**src/rtl/alu_pkg.sv**
```systemverilog
`default_nettype none
// ============================================================================
// Module   : alu_pkg
// Purpose  : Shared ALU opcode encodings and control FSM state type for
//            seq_alu. EXEC exists only when ALU_MUL_EN is defined.
// Revision : 1.0 - initial release
// ============================================================================
package alu_pkg;

    typedef enum logic [2:0] {
        OP_ADD = 3'b000,
        OP_SUB = 3'b001,
        OP_AND = 3'b010,
        OP_OR  = 3'b011,
        OP_XOR = 3'b100,
        OP_SLL = 3'b101,
        OP_SRL = 3'b110,
        OP_MUL = 3'b111
    } alu_op_e;

    typedef enum logic [1:0] {
        ST_IDLE = 2'd0,
`ifdef ALU_MUL_EN
        ST_EXEC = 2'd1,
`endif
        ST_DONE = 2'd2
    } alu_state_e;

endpackage : alu_pkg
`default_nettype wire

```
**src/rtl/alu_mul_iter.sv**
```systemverilog
`default_nettype none
// ============================================================================
// Module   : alu_mul_iter
// Purpose  : Unsigned shift-add multiplier. A start pulse loads the operands;
//            one partial product is accumulated per clock for WIDTH clocks.
//            done pulses (combinationally) during the final iteration, with
//            product showing the completed 2*WIDTH-bit result in that cycle.
// Revision : 1.0 - initial release
// ============================================================================
module alu_mul_iter #(
    parameter int WIDTH = 8
) (
    input  logic                 clk,
    input  logic                 rst,
    input  logic                 start,
    input  logic [WIDTH-1:0]     a,
    input  logic [WIDTH-1:0]     b,
    output logic                 done,
    output logic [2*WIDTH-1:0]   product
);

    localparam int CNT_W = $clog2(WIDTH);

    logic [2*WIDTH-1:0] mcand_q, mcand_d;
    logic [2*WIDTH-1:0] acc_q,   acc_d;
    logic [WIDTH-1:0]   mplier_q, mplier_d;
    logic [CNT_W-1:0]   cnt_q,   cnt_d;
    logic               busy_q,  busy_d;
    logic [2*WIDTH-1:0] addend;

    // Iteration step: add the shifted multiplicand when the current
    // multiplier bit is set, then advance both shifters and the counter.
    always_comb begin
        mcand_d  = mcand_q;
        acc_d    = acc_q;
        mplier_d = mplier_q;
        cnt_d    = cnt_q;
        busy_d   = busy_q;
        done     = 1'b0;
        addend   = mplier_q[0] ? mcand_q : '0;
        product  = acc_q + addend;
        if (start) begin
            mcand_d  = {{WIDTH{1'b0}}, a};
            mplier_d = b;
            acc_d    = '0;
            cnt_d    = '0;
            busy_d   = 1'b1;
        end else if (busy_q) begin
            acc_d    = acc_q + addend;
            mcand_d  = mcand_q << 1;
            mplier_d = mplier_q >> 1;
            cnt_d    = cnt_q + CNT_W'(1);
            if (cnt_q == CNT_W'(WIDTH - 1)) begin
                done   = 1'b1;
                busy_d = 1'b0;
                cnt_d  = '0;
            end
        end
    end

    // Multiplier datapath registers; reset abandons any iteration in flight.
    always_ff @(posedge clk or posedge rst) begin
        if (rst) begin
            mcand_q  <= '0;
            acc_q    <= '0;
            mplier_q <= '0;
            cnt_q    <= '0;
            busy_q   <= 1'b0;
        end else begin
            mcand_q  <= mcand_d;
            acc_q    <= acc_d;
            mplier_q <= mplier_d;
            cnt_q    <= cnt_d;
            busy_q   <= busy_d;
        end
    end

endmodule : alu_mul_iter
`default_nettype wire

```
**src/rtl/seq_alu.sv**
```systemverilog
`default_nettype none
// ============================================================================
// Module   : seq_alu
// Purpose  : Sequential ALU with valid/ready handshakes on both sides.
//            Single-cycle ops present their result right after the accepting
//            edge; MUL (only when ALU_MUL_EN is defined) runs WIDTH iterations
//            in EXEC first. Without ALU_MUL_EN, opcode 111 yields zero.
// Revision : 1.0 - initial release
// ============================================================================
module seq_alu
    import alu_pkg::*;
#(
    parameter int WIDTH = 8
) (
    input  logic             clk,
    input  logic             rst,
    input  logic             in_valid,
    output logic             in_ready,
    input  logic [WIDTH-1:0] A,
    input  logic [WIDTH-1:0] B,
    input  logic [2:0]       ALUop,
    output logic             out_valid,
    input  logic             out_ready,
    output logic [WIDTH-1:0] ALUout,
    output logic             Z,
    output logic             N,
    output logic             C,
    output logic             V
);

    localparam int SH_W = $clog2(WIDTH);

    alu_state_e       state_q, state_d;
    logic             init_q,  init_d;
    logic [WIDTH-1:0] res_q,   res_d;
    logic             z_q, z_d, n_q, n_d, c_q, c_d, v_q, v_d;

    logic [WIDTH:0]   sum;
    logic [WIDTH:0]   diff;
    logic [SH_W-1:0]  shamt;
    logic [WIDTH-1:0] alu_res;
    logic             alu_c;
    logic             alu_v;
    logic             accept;

`ifdef ALU_MUL_EN
    logic               mul_start;
    logic               mul_done;
    logic [2*WIDTH-1:0] mul_product;

    alu_mul_iter #(
        .WIDTH   (WIDTH)
    ) u_mul (
        .clk     (clk),
        .rst     (rst),
        .start   (mul_start),
        .a       (A),
        .b       (B),
        .done    (mul_done),
        .product (mul_product)
    );
`endif

    // Single-cycle datapath evaluated straight from the inputs; its result is
    // only registered on the accepting edge, which is the operand capture.
    always_comb begin
        sum     = {1'b0, A} + {1'b0, B};
        diff    = {1'b0, A} + {1'b0, ~B} + (WIDTH+1)'(1);
        shamt   = B[SH_W-1:0];
        alu_res = '0;
        alu_c   = 1'b0;
        alu_v   = 1'b0;
        case (ALUop)
            OP_ADD: begin
                alu_res = sum[WIDTH-1:0];
                alu_c   = sum[WIDTH];
                alu_v   = (A[WIDTH-1] == B[WIDTH-1]) && (sum[WIDTH-1] != A[WIDTH-1]);
            end
            OP_SUB: begin
                alu_res = diff[WIDTH-1:0];
                alu_c   = diff[WIDTH];
                alu_v   = (A[WIDTH-1] != B[WIDTH-1]) && (diff[WIDTH-1] != A[WIDTH-1]);
            end
            OP_AND:  alu_res = A & B;
            OP_OR:   alu_res = A | B;
            OP_XOR:  alu_res = A ^ B;
            OP_SLL:  alu_res = A << shamt;
            OP_SRL:  alu_res = A >> shamt;
            OP_MUL:  alu_res = '0;
        endcase
    end

    // Handshake and next-state logic: DONE hands off and may accept a new op
    // in the same cycle; MUL detours through EXEC until the multiplier ends.
    always_comb begin
        state_d   = state_q;
        init_d    = 1'b1;
        res_d     = res_q;
        z_d       = z_q;
        n_d       = n_q;
        c_d       = c_q;
        v_d       = v_q;
`ifdef ALU_MUL_EN
        mul_start = 1'b0;
`endif
        in_ready  = init_q && ((state_q == ST_IDLE) ||
                               ((state_q == ST_DONE) && out_ready));
        accept    = in_valid && in_ready;
        case (state_q)
            ST_IDLE, ST_DONE: begin
                if ((state_q == ST_DONE) && out_ready) begin
                    state_d = ST_IDLE;
                end
                if (accept) begin
`ifdef ALU_MUL_EN
                    if (ALUop == OP_MUL) begin
                        state_d   = ST_EXEC;
                        mul_start = 1'b1;
                    end else
`endif
                    begin
                        state_d = ST_DONE;
                        res_d   = alu_res;
                        z_d     = (alu_res == '0);
                        n_d     = alu_res[WIDTH-1];
                        c_d     = alu_c;
                        v_d     = alu_v;
                    end
                end
            end
`ifdef ALU_MUL_EN
            ST_EXEC: begin
                if (mul_done) begin
                    state_d = ST_DONE;
                    res_d   = mul_product[WIDTH-1:0];
                    z_d     = (mul_product[WIDTH-1:0] == '0);
                    n_d     = mul_product[WIDTH-1];
                    c_d     = |mul_product[2*WIDTH-1:WIDTH];
                    v_d     = 1'b0;
                end
            end
`endif
            default: state_d = ST_IDLE;
        endcase
    end

    // Control and result registers; init_q keeps in_ready low until the
    // first edge after reset is released.
    always_ff @(posedge clk or posedge rst) begin
        if (rst) begin
            state_q <= ST_IDLE;
            init_q  <= 1'b0;
            res_q   <= '0;
            z_q     <= 1'b0;
            n_q     <= 1'b0;
            c_q     <= 1'b0;
            v_q     <= 1'b0;
        end else begin
            state_q <= state_d;
            init_q  <= init_d;
            res_q   <= res_d;
            z_q     <= z_d;
            n_q     <= n_d;
            c_q     <= c_d;
            v_q     <= v_d;
        end
    end

    assign out_valid = (state_q == ST_DONE);
    assign ALUout    = res_q;
    assign Z         = z_q;
    assign N         = n_q;
    assign C         = c_q;
    assign V         = v_q;

endmodule : seq_alu
`default_nettype wire

```
**config.mk**
```make
export PLATFORM = ihp-sg13g2
export DESIGN_NAME = seq_alu
export DESIGN_NICKNAME = d
export VERILOG_FILES = /design/src/rtl/alu_pkg.sv /design/src/rtl/alu_mul_iter.sv /design/src/rtl/seq_alu.sv
export SDC_FILE = /design/constraint.sdc
export NUM_CORES = 1
export LEC_CHECK = 0
export BUFFER_PORTS_ARGS = -buffer_cell sg13g2_buf_1
export CAP_MARGIN = 20
export CELL_PAD_IN_SITES_DETAIL_PLACEMENT = 1
export CELL_PAD_IN_SITES_GLOBAL_PLACEMENT = 1
export CORE_ASPECT_RATIO = 0.8
export CORE_MARGIN = 20
export CORE_UTILIZATION = 48
export DETAILED_ROUTE_END_ITERATION = 8
export PLACE_DENSITY = 0.9
export SLEW_MARGIN = 30
export SYNTH_ARGS = -nofsm -noshare
export SYNTH_HDL_FRONTEND = slang
export SYNTH_SLANG_ARGS = --single-unit
export TNS_END_PERCENT = 30
```
**constraint.sdc**
```tcl
create_clock -name clk -period 4.4 [get_ports clk]
set_input_delay 0.44 -clock clk [delete_from_list [all_inputs] [get_ports clk]]
set_output_delay 0.44 -clock clk [all_outputs]
set_load 0.02 [all_outputs]
```
==> impl_metrics.ini, run 1 <==
[status]
status = complete, no violations

[cts]
path_clk_slew_ns = 0.05
clkLatencyLatePin_ns = 0.17
cts-resized-gates = 0
cts.sinks = 13
cts.path.max_buffers = 2
cts_made_buffers = 3
cts_root_buf = buf_4
htree_levels = 1
cts_tree = done
cts_hold_buf = 0
cts_setup_buffers = 0

[floorplan]
initial_core_util = 0.4995
core_mm2 = 0.007366
die_w_um = 137.9
num_tap_cells = 0
die_y_um = 118.3
die-area_mm2 = 0.01631
rows = 20
io_pins = 37

[synthesis]
syn_avg_cell_area_um2 = 11.57
yosysMostFrequentCell = o21ai_1
ys_seq_elements = 13
netlist_instances = 318
synth_nets = 341
synth_warnings = 1
synthTopCellsByCount = 38 x o21ai_1, 37 x nand2_1, 36 x nor2_1
synthTopCellsByArea = dfrbpq_1 17%, o21ai_1 9.4%, mux2_1 7.9%
synth.largest_area_cell = dfrbpq_1
synth-seq-area-share = 0.1731
ys.flop_type = dfrbpq_1
synthesis.area_mm2 = 0.003680
netlist.area_leader.share = 0.1731
synthDistinctLibCells = 34

[worst_setup_path]
crit_path_end_kind = flop
crit_chain = buf_1 > buf_1 > buf_1 > a21o_1 > a221oi_1 > o21ai_1 > a221oi_1 > or3_1 > xnor2_1 > a21oi_1 > nand4_1 > o21ai_1
required_ns = 4.45
slowest_delay_ns = 0.23
cp_max_fo = 7
crit_slowest_cell = or3_1
crit_top_cell = buf_1
startpoint_type = input port
path_class = in2reg
worstPathArrival_ns = 2.20

[sta]
hold_viol_final = 0
rsz0062_at_grt = false
slew_violations = 0
finalCritPeriodShare = 0.4895
timing.fmax_ghz = 0.4643
tightest_slew_ns = 0.3265
setup_viol = 0
skew_ns = 0.0007095
tns_ns = 0
drv_fanout = 0
timing.final.crit_period_ns = 2.154
maxSlewHeadroom = 0.8698

[route]
wl_per_cell_um = 28.37
dr.first_iter.drc_count = 160
vias = 2522
drt_drc_violations_left = 0
vias_per_cell = 6.929
antenna_left = 0
routed_wl_um = 10330
dr.pass1.iters = 4

[layout]
layout-drive-gt1-share = 0.01923
fin_area_mm2 = 0.004003
nets = 388
areaGrowthSynthToFinish_pct = 8.777
antenna_cells = 0

[grt]
grt_pass1_vias = 2569
grt_overflow = 0
grt_max_degree = 9
antenna_found_initial = 0
grt.total_usage = 0.08631
grt_pass1_wl_um = 16550

[placed_design]
dpl.hpwl_um = 8739
gp_congestion = 0.5422
port_buffers = 36
dpl_cell_area_mm2 = 0.003954

[power_and_ir_drop]
p_leak_nw = 183.3
ir_drop_v = 0.001348
powerDensity_mw_per_mm2 = 99.59
p_total_mw = 0.3986

[hold_path]
hold_class = reg2reg

[run]
maxCapViolCount = 0
[sequential cells by signal, indices dropped and copies added (netlist names)]
name,count
ALUout,8
C,1
V,1
Z,1
init_q,1
state_q,1
[logic make-up (layout without fill, tap and decap cells)]
| group | count (synthesis) | after routing | synth area share |
|---|---|---|---|
| buf+inv | 36 | 82 | 0.07299 |
| flops | 13 | 13 | 0.1731 |
| mux | 18 | 18 | 0.09962 |
| xor+xnor | 11 | 11 | 0.04340 |
| compound gates | 90 | 90 | 0.2514 |
| simple gates | 149 | 149 | 0.3575 |
| other cells | 1 | 1 | 0.001973 |
[path summary, 6_finish.rpt]
path	start	endpoint	slack (ns)	cells after the start
worst max register to register	state_q[1]	Z	2.95	9
min in group asynchronous	rst	ALUout[7]	0.59	2
worst max-delay path	B[0]	Z	2.25	12
worst min-delay path	Z	Z	0.29	2
max in group asynchronous	rst	ALUout[3]	3.52	3
worst min register to register	Z	Z	0.29	2
[power by group]
part	switching, mW	internal, mW
Clock	0.0234	0.0258
Combinational	0.101	0.0601
Sequential	0.00572	0.183
[through the flow]
step                      std cells  utilization  setup slack, ns  hold WS, ns
final                           364       0.5434            2.246       0.2887
after global routing            364       0.5434            2.069       0.3112
after floorplan                 318            -            2.638       0.3223
after CTS                       364       0.5434            2.268       0.2909
after global placement          360       0.5367            2.146       0.2684
after detailed placement        360       0.5367            2.096       0.2772
[cell type report]
cell class	instances	area, um^2
Clock buffer	3	43.55
Clock inverter	1	5.443
Fill cell	588	3364
Inverter	13	70.76
Multi-Input combinational cell	268	2767
Sequential cell	13	636.9
Tie cell	1	7.258
Timing Repair Buffer	65	471.7
[cell usage in the layout (no fill, tap or decap)]
cell type,n
nor2_1,36
nand3_1,9
nor2b_1,5
nand3b_1,2
nor4_1,6
a221oi_1,11
nand2_1,37
nor3_2,1
xor2_1,3
and4_1,3
nand2b_2,1
mux4_1,2
buf_4,3
buf_1,65
tiehi,1
mux2_1,16
nand4_1,2
and2_1,11
a22oi_1,13
xnor2_1,8
nor3_1,9
and3_1,3
nor4_2,2
or4_1,1
o21ai_1,38
dfrbpq_1,13
a21o_1,7
a21oi_1,21
or3_1,1
nand2b_1,16
inv_1,14
or2_1,4
[layer usage]
layer,share of wire,track usage,routed length [um]
Metal2,0.51,0.2227,5231
Metal3,0.45,0.1323,4625
Metal4,0.043,0.002624,443
Metal5,0.0023,0,24
[critical path: cells and delay by family]
| family | cells | cell delay [ns] |
|---|---|---|
| AO/OA/AOI/OAI | 6 | 0.82 |
| XOR/XNOR | 1 | 0.12 |
| buffers and inverters | 3 | 0.48 |
| AND/OR/NAND/NOR | 2 | 0.35 |
Note: power is estimated with default switching activity, not from simulation.
==> inputs of run 2 (changes only) <==
--- a/config.mk
+++ b/config.mk
@@ -11,9 +11,9 @@
 export CELL_PAD_IN_SITES_GLOBAL_PLACEMENT = 1
 export CORE_ASPECT_RATIO = 0.8
 export CORE_MARGIN = 20
-export CORE_UTILIZATION = 48
+export CORE_UTILIZATION = 44
 export DETAILED_ROUTE_END_ITERATION = 8
-export PLACE_DENSITY = 0.9
+export PLACE_DENSITY = 0.83
 export SLEW_MARGIN = 30
 export SYNTH_ARGS = -nofsm -noshare
 export SYNTH_HDL_FRONTEND = slang
==> constraint.sdc (replaced) <==
create_clock -name clk -period 2.1 [get_ports clk]
set_input_delay 0.21 -clock clk [delete_from_list [all_inputs] [get_ports clk]]
set_output_delay 0.21 -clock clk [all_outputs]
set_load 0.02 [all_outputs]
==> run 2 against run 1 <==
  * Clock skew about the same
  * Worst hold slack worse by 0.047 ns
  * Register-to-register slack worse by 2.3 ns
  * Die area up 6.2%
  * Clock-buffer cell count unchanged
  * Routed wire length up 2.7%
==> impl_metrics.ini, run 2 (synthesis results as in run 1) <==
[status]
status = complete, no violations

[grt]
grt_pass1_wl_um = 16750
grt.total_usage = 0.08489
grt_overflow = 0
antenna_found_initial = 0
grt_max_degree = 9
grt_pass1_vias = 2596

[layout]
nets = 391
areaGrowthSynthToFinish_pct = 9.566
layout-drive-gt1-share = 0.02997
largest_reg_flops = 8
final_cell_mix = 64 x buf_1, 38 x o21ai_1, 37 x nand2_1, 36 x nor2_1, 21 x a21oi_1
antenna_cells = 0
layout_commonest_cell = buf_1
post-route-util = 0.5241

[worst_setup_path]
crit_chain = buf_1 > buf_2 > buf_2 > and2_1 > a21o_1 > a221oi_1 > nor3_1 > nor4_1 > and4_1 > nand4_1 > o21ai_1
required_ns = 2.15
startpoint_type = input port
worstPathArrival_ns = 1.83
rr_startpoint = state_q[1]
worst-r2r-cell-count = 9
slowest_delay_ns = 0.28
r2r_slack_ns = 0.64
r2r-end = Z
crit_slowest_cell = nor4_1
crit_top_cell = buf_2
cp_max_fo = 8
path_class = in2reg
crit_path_end_kind = flop
critPathLaunch = B[0]
endpoint = Z

[cts]
cts_hold_buf = 0
cts.sinks = 13
cts-resized-gates = 0
clkLatencyLatePin_ns = 0.18
htree_levels = 1
cts_root_buf = buf_4
cts_made_buffers = 3
path_clk_slew_ns = 0.05
cts_setup_buffers = 0
cts_tree = done
cts.path.max_buffers = 2

[power_and_ir_drop]
ir_drop_v = 0.001679
p_leak_nw = 196.2
powerDensity_mw_per_mm2 = 209.5
p_total_mw = 0.8446

[sta]
drv_fanout = 0
finalCritPeriodShare = 0.8456
hold_viol_final = 0
rsz0062_at_grt = false
setup_viol = 0
skew_ns = 0.0009234
slew_violations = 0
maxSlewHeadroom = 0.8745
timing.final.crit_period_ns = 1.776
timing.fmax_ghz = 0.5631
tightest_slew_ns = 0.3147
tns_ns = 0
layout_setup_ws_ns = 0.3242

[floorplan]
rows = 20
initial_core_util = 0.4783
num_tap_cells = 0
io_pins = 37
die_w_um = 142.2
core_mm2 = 0.007693
die-area_mm2 = 0.01732
die_y_um = 121.8

[placed_design]
gp_congestion = 0.5119
port_buffers = 36
dpl.hpwl_um = 8927
dp_slack_ns = 0.1636

[route]
drt_drc_violations_left = 0
dr.first_iter.drc_count = 106
routed_wl_um = 10600
antenna_left = 0
dr.pass1.iters = 4
vias = 2504
vias_per_cell = 6.823
wl_per_cell_um = 28.89

[hold_path]
holdCritStartpoint = out_ready
hold_class = in2reg

[run]
maxCapViolCount = 0
[run 2: cell count changes in the layout (fill, tap and decap cells not counted)]
cell   change
buf_1      -1
buf_2      +4
[run 2: metrics by stage]
stage          std cells  area (um^2)  hold slack, ns
5_1_grt              367         4032          0.2482
6_report             367         4032          0.2417
3_5_place_dp         363         3983          0.2763
4_1_cts              367         4032          0.2391
2_1_floorplan        318         3680          0.3223
3_3_place_gp         363         3983          0.2698
[run 2: layout make-up]
| type | instances | area [um^2] |
|---|---|---|
| multi-input cells | 268 | 2767 |
| inverters | 13 | 70.76 |
| fillers | 643 | 3661 |
| flip-flops and latches | 13 | 636.9 |
| clock inverters | 1 | 5.443 |
| repair buffers | 68 | 500.8 |
| tie cells | 1 | 7.258 |
| clock buffers | 3 | 43.55 |
[run 2: critical path: cells and delay by family]
kind	cells	cell delay, ns
buf+inv	3	0.39
compound gates	3	0.39
simple gates	5	0.83
[run 2: worst min path at each step]
stage,end,cells past startpoint
after floorplan,Z,2
after global placement,ALUout[2],2
after detailed placement,ALUout[6],2
after CTS,state_q[1],3
after global routing,state_q[1],3
final,state_q[1],3
[run 2: layer usage]
metal | GRT usage | vias to the layer above | routed length, um
Metal5 | 0.0006295 | - | 21
Metal4 | 0.001111 | 2 | 451
Metal3 | 0.1478 | 77 | 5224
Metal1 | - | 1240 | -
Metal2 | 0.1958 | 1185 | 4905
[run 2: report_power, final]
group / switching (mW) / internal (mW)
clock network: 0.0583 / 0.0543
registers: 0.0119 / 0.382
logic: 0.210 / 0.128
==> inputs of run 3 (changes only) <==
==> constraint.sdc (replaced) <==
create_clock -name clk -period 1.8 [get_ports clk]
set_input_delay 0.18 -clock clk [delete_from_list [all_inputs] [get_ports clk]]
set_output_delay 0.18 -clock clk [all_outputs]
set_load 0.02 [all_outputs]
==> run 3 against run 2 <==
  * Register-to-register slack got worse by 0.15 ns
  * Die area is the same
  * Global-route usage rose by 0.19 points
  * Critical path depth unchanged
  * Critical path type unchanged
  * Critical endpoint unchanged
  * Highest routed layer is now Metal4
==> impl_metrics.ini, run 3 (synthesis results as in run 1) <==
[status]
status = complete, no violations

[layout]
areaGrowthSynthToFinish_pct = 13.41
antenna_cells = 0
nets = 408
final_cell_mix = 77 x buf_1, 38 x o21ai_1, 37 x nand2_1, 36 x nor2_1, 21 x a21oi_1
layout-drive-gt1-share = 0.04167
layout_commonest_cell = buf_1
largest_reg_flops = 8
fin_cells = 384

[grt]
grt_max_degree = 9
antenna_found_initial = 0
grt.total_usage = 0.08680
grt_pass1_wl_um = 17240
grt_overflow = 0
grt_pass1_vias = 2680

[floorplan]
initial_core_util = 0.4783
io_pins = 37
die_y_um = 121.8
rows = 20
die-area_mm2 = 0.01732
num_tap_cells = 0
core_mm2 = 0.007693
die_w_um = 142.2

[worst_setup_path]
startpoint_type = input port
worstPathArrival_ns = 1.69
crit_path_end_kind = flop
cp_max_fo = 8
path_class = in2reg
required_ns = 1.85

[placed_design]
port_buffers = 36
dpl.hpwl_um = 9078
dp_slack_ns = -0.1026
gp_congestion = 0.5043
dp_cells = 380

[power_and_ir_drop]
p_seq_frac = 0.460
p_int_mw = 0.6698
pwr-share-clk = 0.127
combinationalPowerShare = 0.412
switching_power_mw = 0.3278
powerDensity_mw_per_mm2 = 239.1
p_leak_nw = 188.2
ir_drop_v = 0.007121
switching_share = 0.3285

[route]
dr.pass1.iters = 4
drt_drc_violations_left = 0
routed_wl_um = 10700
vias = 2551
dr_wl_metal3_um = 5286
vias_per_cell = 6.643
dr.first_iter.drc_count = 197
route.metal4.wl_um = 408
antenna_left = 0
wl_per_cell_um = 27.87
metal2_length_um = 5008

[sta]
maxSlewHeadroom = 0.8707
layout_setup_ws_ns = 0.1605
finalCritPeriodShare = 0.9108
drv_fanout = 0
skew_ns = 0.0006901
tightest_slew_ns = 0.3242
rsz0062_at_grt = false
timing.final.crit_period_ns = 1.640
setup_viol = 0
timing.fmax_ghz = 0.6099
slew_violations = 0
hold_viol_final = 0

[cts]
cts_setup_buffers = 0
cts_made_buffers = 3
clkLatencyLatePin_ns = 0.18
path_clk_slew_ns = 0.05
cts_root_buf = buf_4
cts.path.max_buffers = 2
cts.sinks = 13
cts_tree = done
htree_levels = 1

[hold_path]
hold_class = in2reg

[run]
maxCapViolCount = 0
==> run 3: cell types whose count changed in the layout (fill, tap and decap cells not counted), sizes merged <==
| cell | change |
|---|---|
| buf | +17 |
==> run 3: final timing paths <==
path                       slack, ns  depth (start not counted)        from    endpoint
max                             0.16                         11        B[0]           Z
min                             0.20                          3   out_ready  state_q[1]
max reg2reg                     0.49                          9  state_q[1]           Z
min reg2reg                     0.29                          2   ALUout[4]   ALUout[4]
max in group asynchronous       1.20                          3         rst   ALUout[1]
min in group asynchronous       0.31                          2         rst           V
==> run 3: metrics by stage <==
| stage | hold slack [ns] | setup TNS, ns | util | instance area [um^2] | power, mW |
|---|---|---|---|---|---|
| after floorplan | 0.3096 | 0 | - | 3680 | 0.7342 |
| after global placement | 0.2704 | -0.01221 | 0.5344 | 4111 | 0.8593 |
| after detailed placement | 0.2760 | -0.1026 | 0.5344 | 4111 | 0.8712 |
| after CTS | 0.2056 | 0 | 0.5408 | 4160 | 0.9970 |
| after global routing | 0.2087 | 0 | 0.5425 | 4173 | 1.051 |
| final | 0.2039 | 0 | 0.5425 | 4173 | 0.9978 |
==> run 3: timing repair <==
action                                  CTS  global route
resized for setup                         0             2
endpoints found under the setup margin    0             1
hold buffers                              0             0
==> run 3: power groups by stage <==
stage / clock, mW / sequential [mW] / combinational (mW)
3_3_place_gp: 0 / 0.464 / 0.395
6_report: 0.127 / 0.459 / 0.411
4_1_cts: 0.130 / 0.460 / 0.408
2_1_floorplan: 0 / 0.489 / 0.246
3_5_place_dp: 0 / 0.465 / 0.406
5_1_grt: 0.137 / 0.462 / 0.452
==> run 3: layer usage <==
layer   vias up  part of all wire  GRT usage
Metal1     1276                 -          -
Metal2     1191              0.47     0.2050
Metal3       84              0.49     0.1482
Metal4        0             0.038   0.001111
Metal5        -                 0          0
==> run 3: cell type report <==
cell class,count,area [um^2]
inverter,13,70.76
timing repair buffer,85,631.4
sequential,13,636.9
fill,630,3520
tie,1,7.258
clock buffer,3,43.55
multi-input combinational,268,2778
clock inverter,1,5.443
==> run 3: critical path, stage by stage <==
cell      delay (ns)
buf_1           0.10
buf_2           0.13
and3_1          0.16
a221oi_1        0.07
o21ai_1         0.21
a221oi_1        0.12
or3_1           0.21
xnor2_1         0.11
a21oi_1         0.15
nand4_1         0.13
o21ai_1         0.11
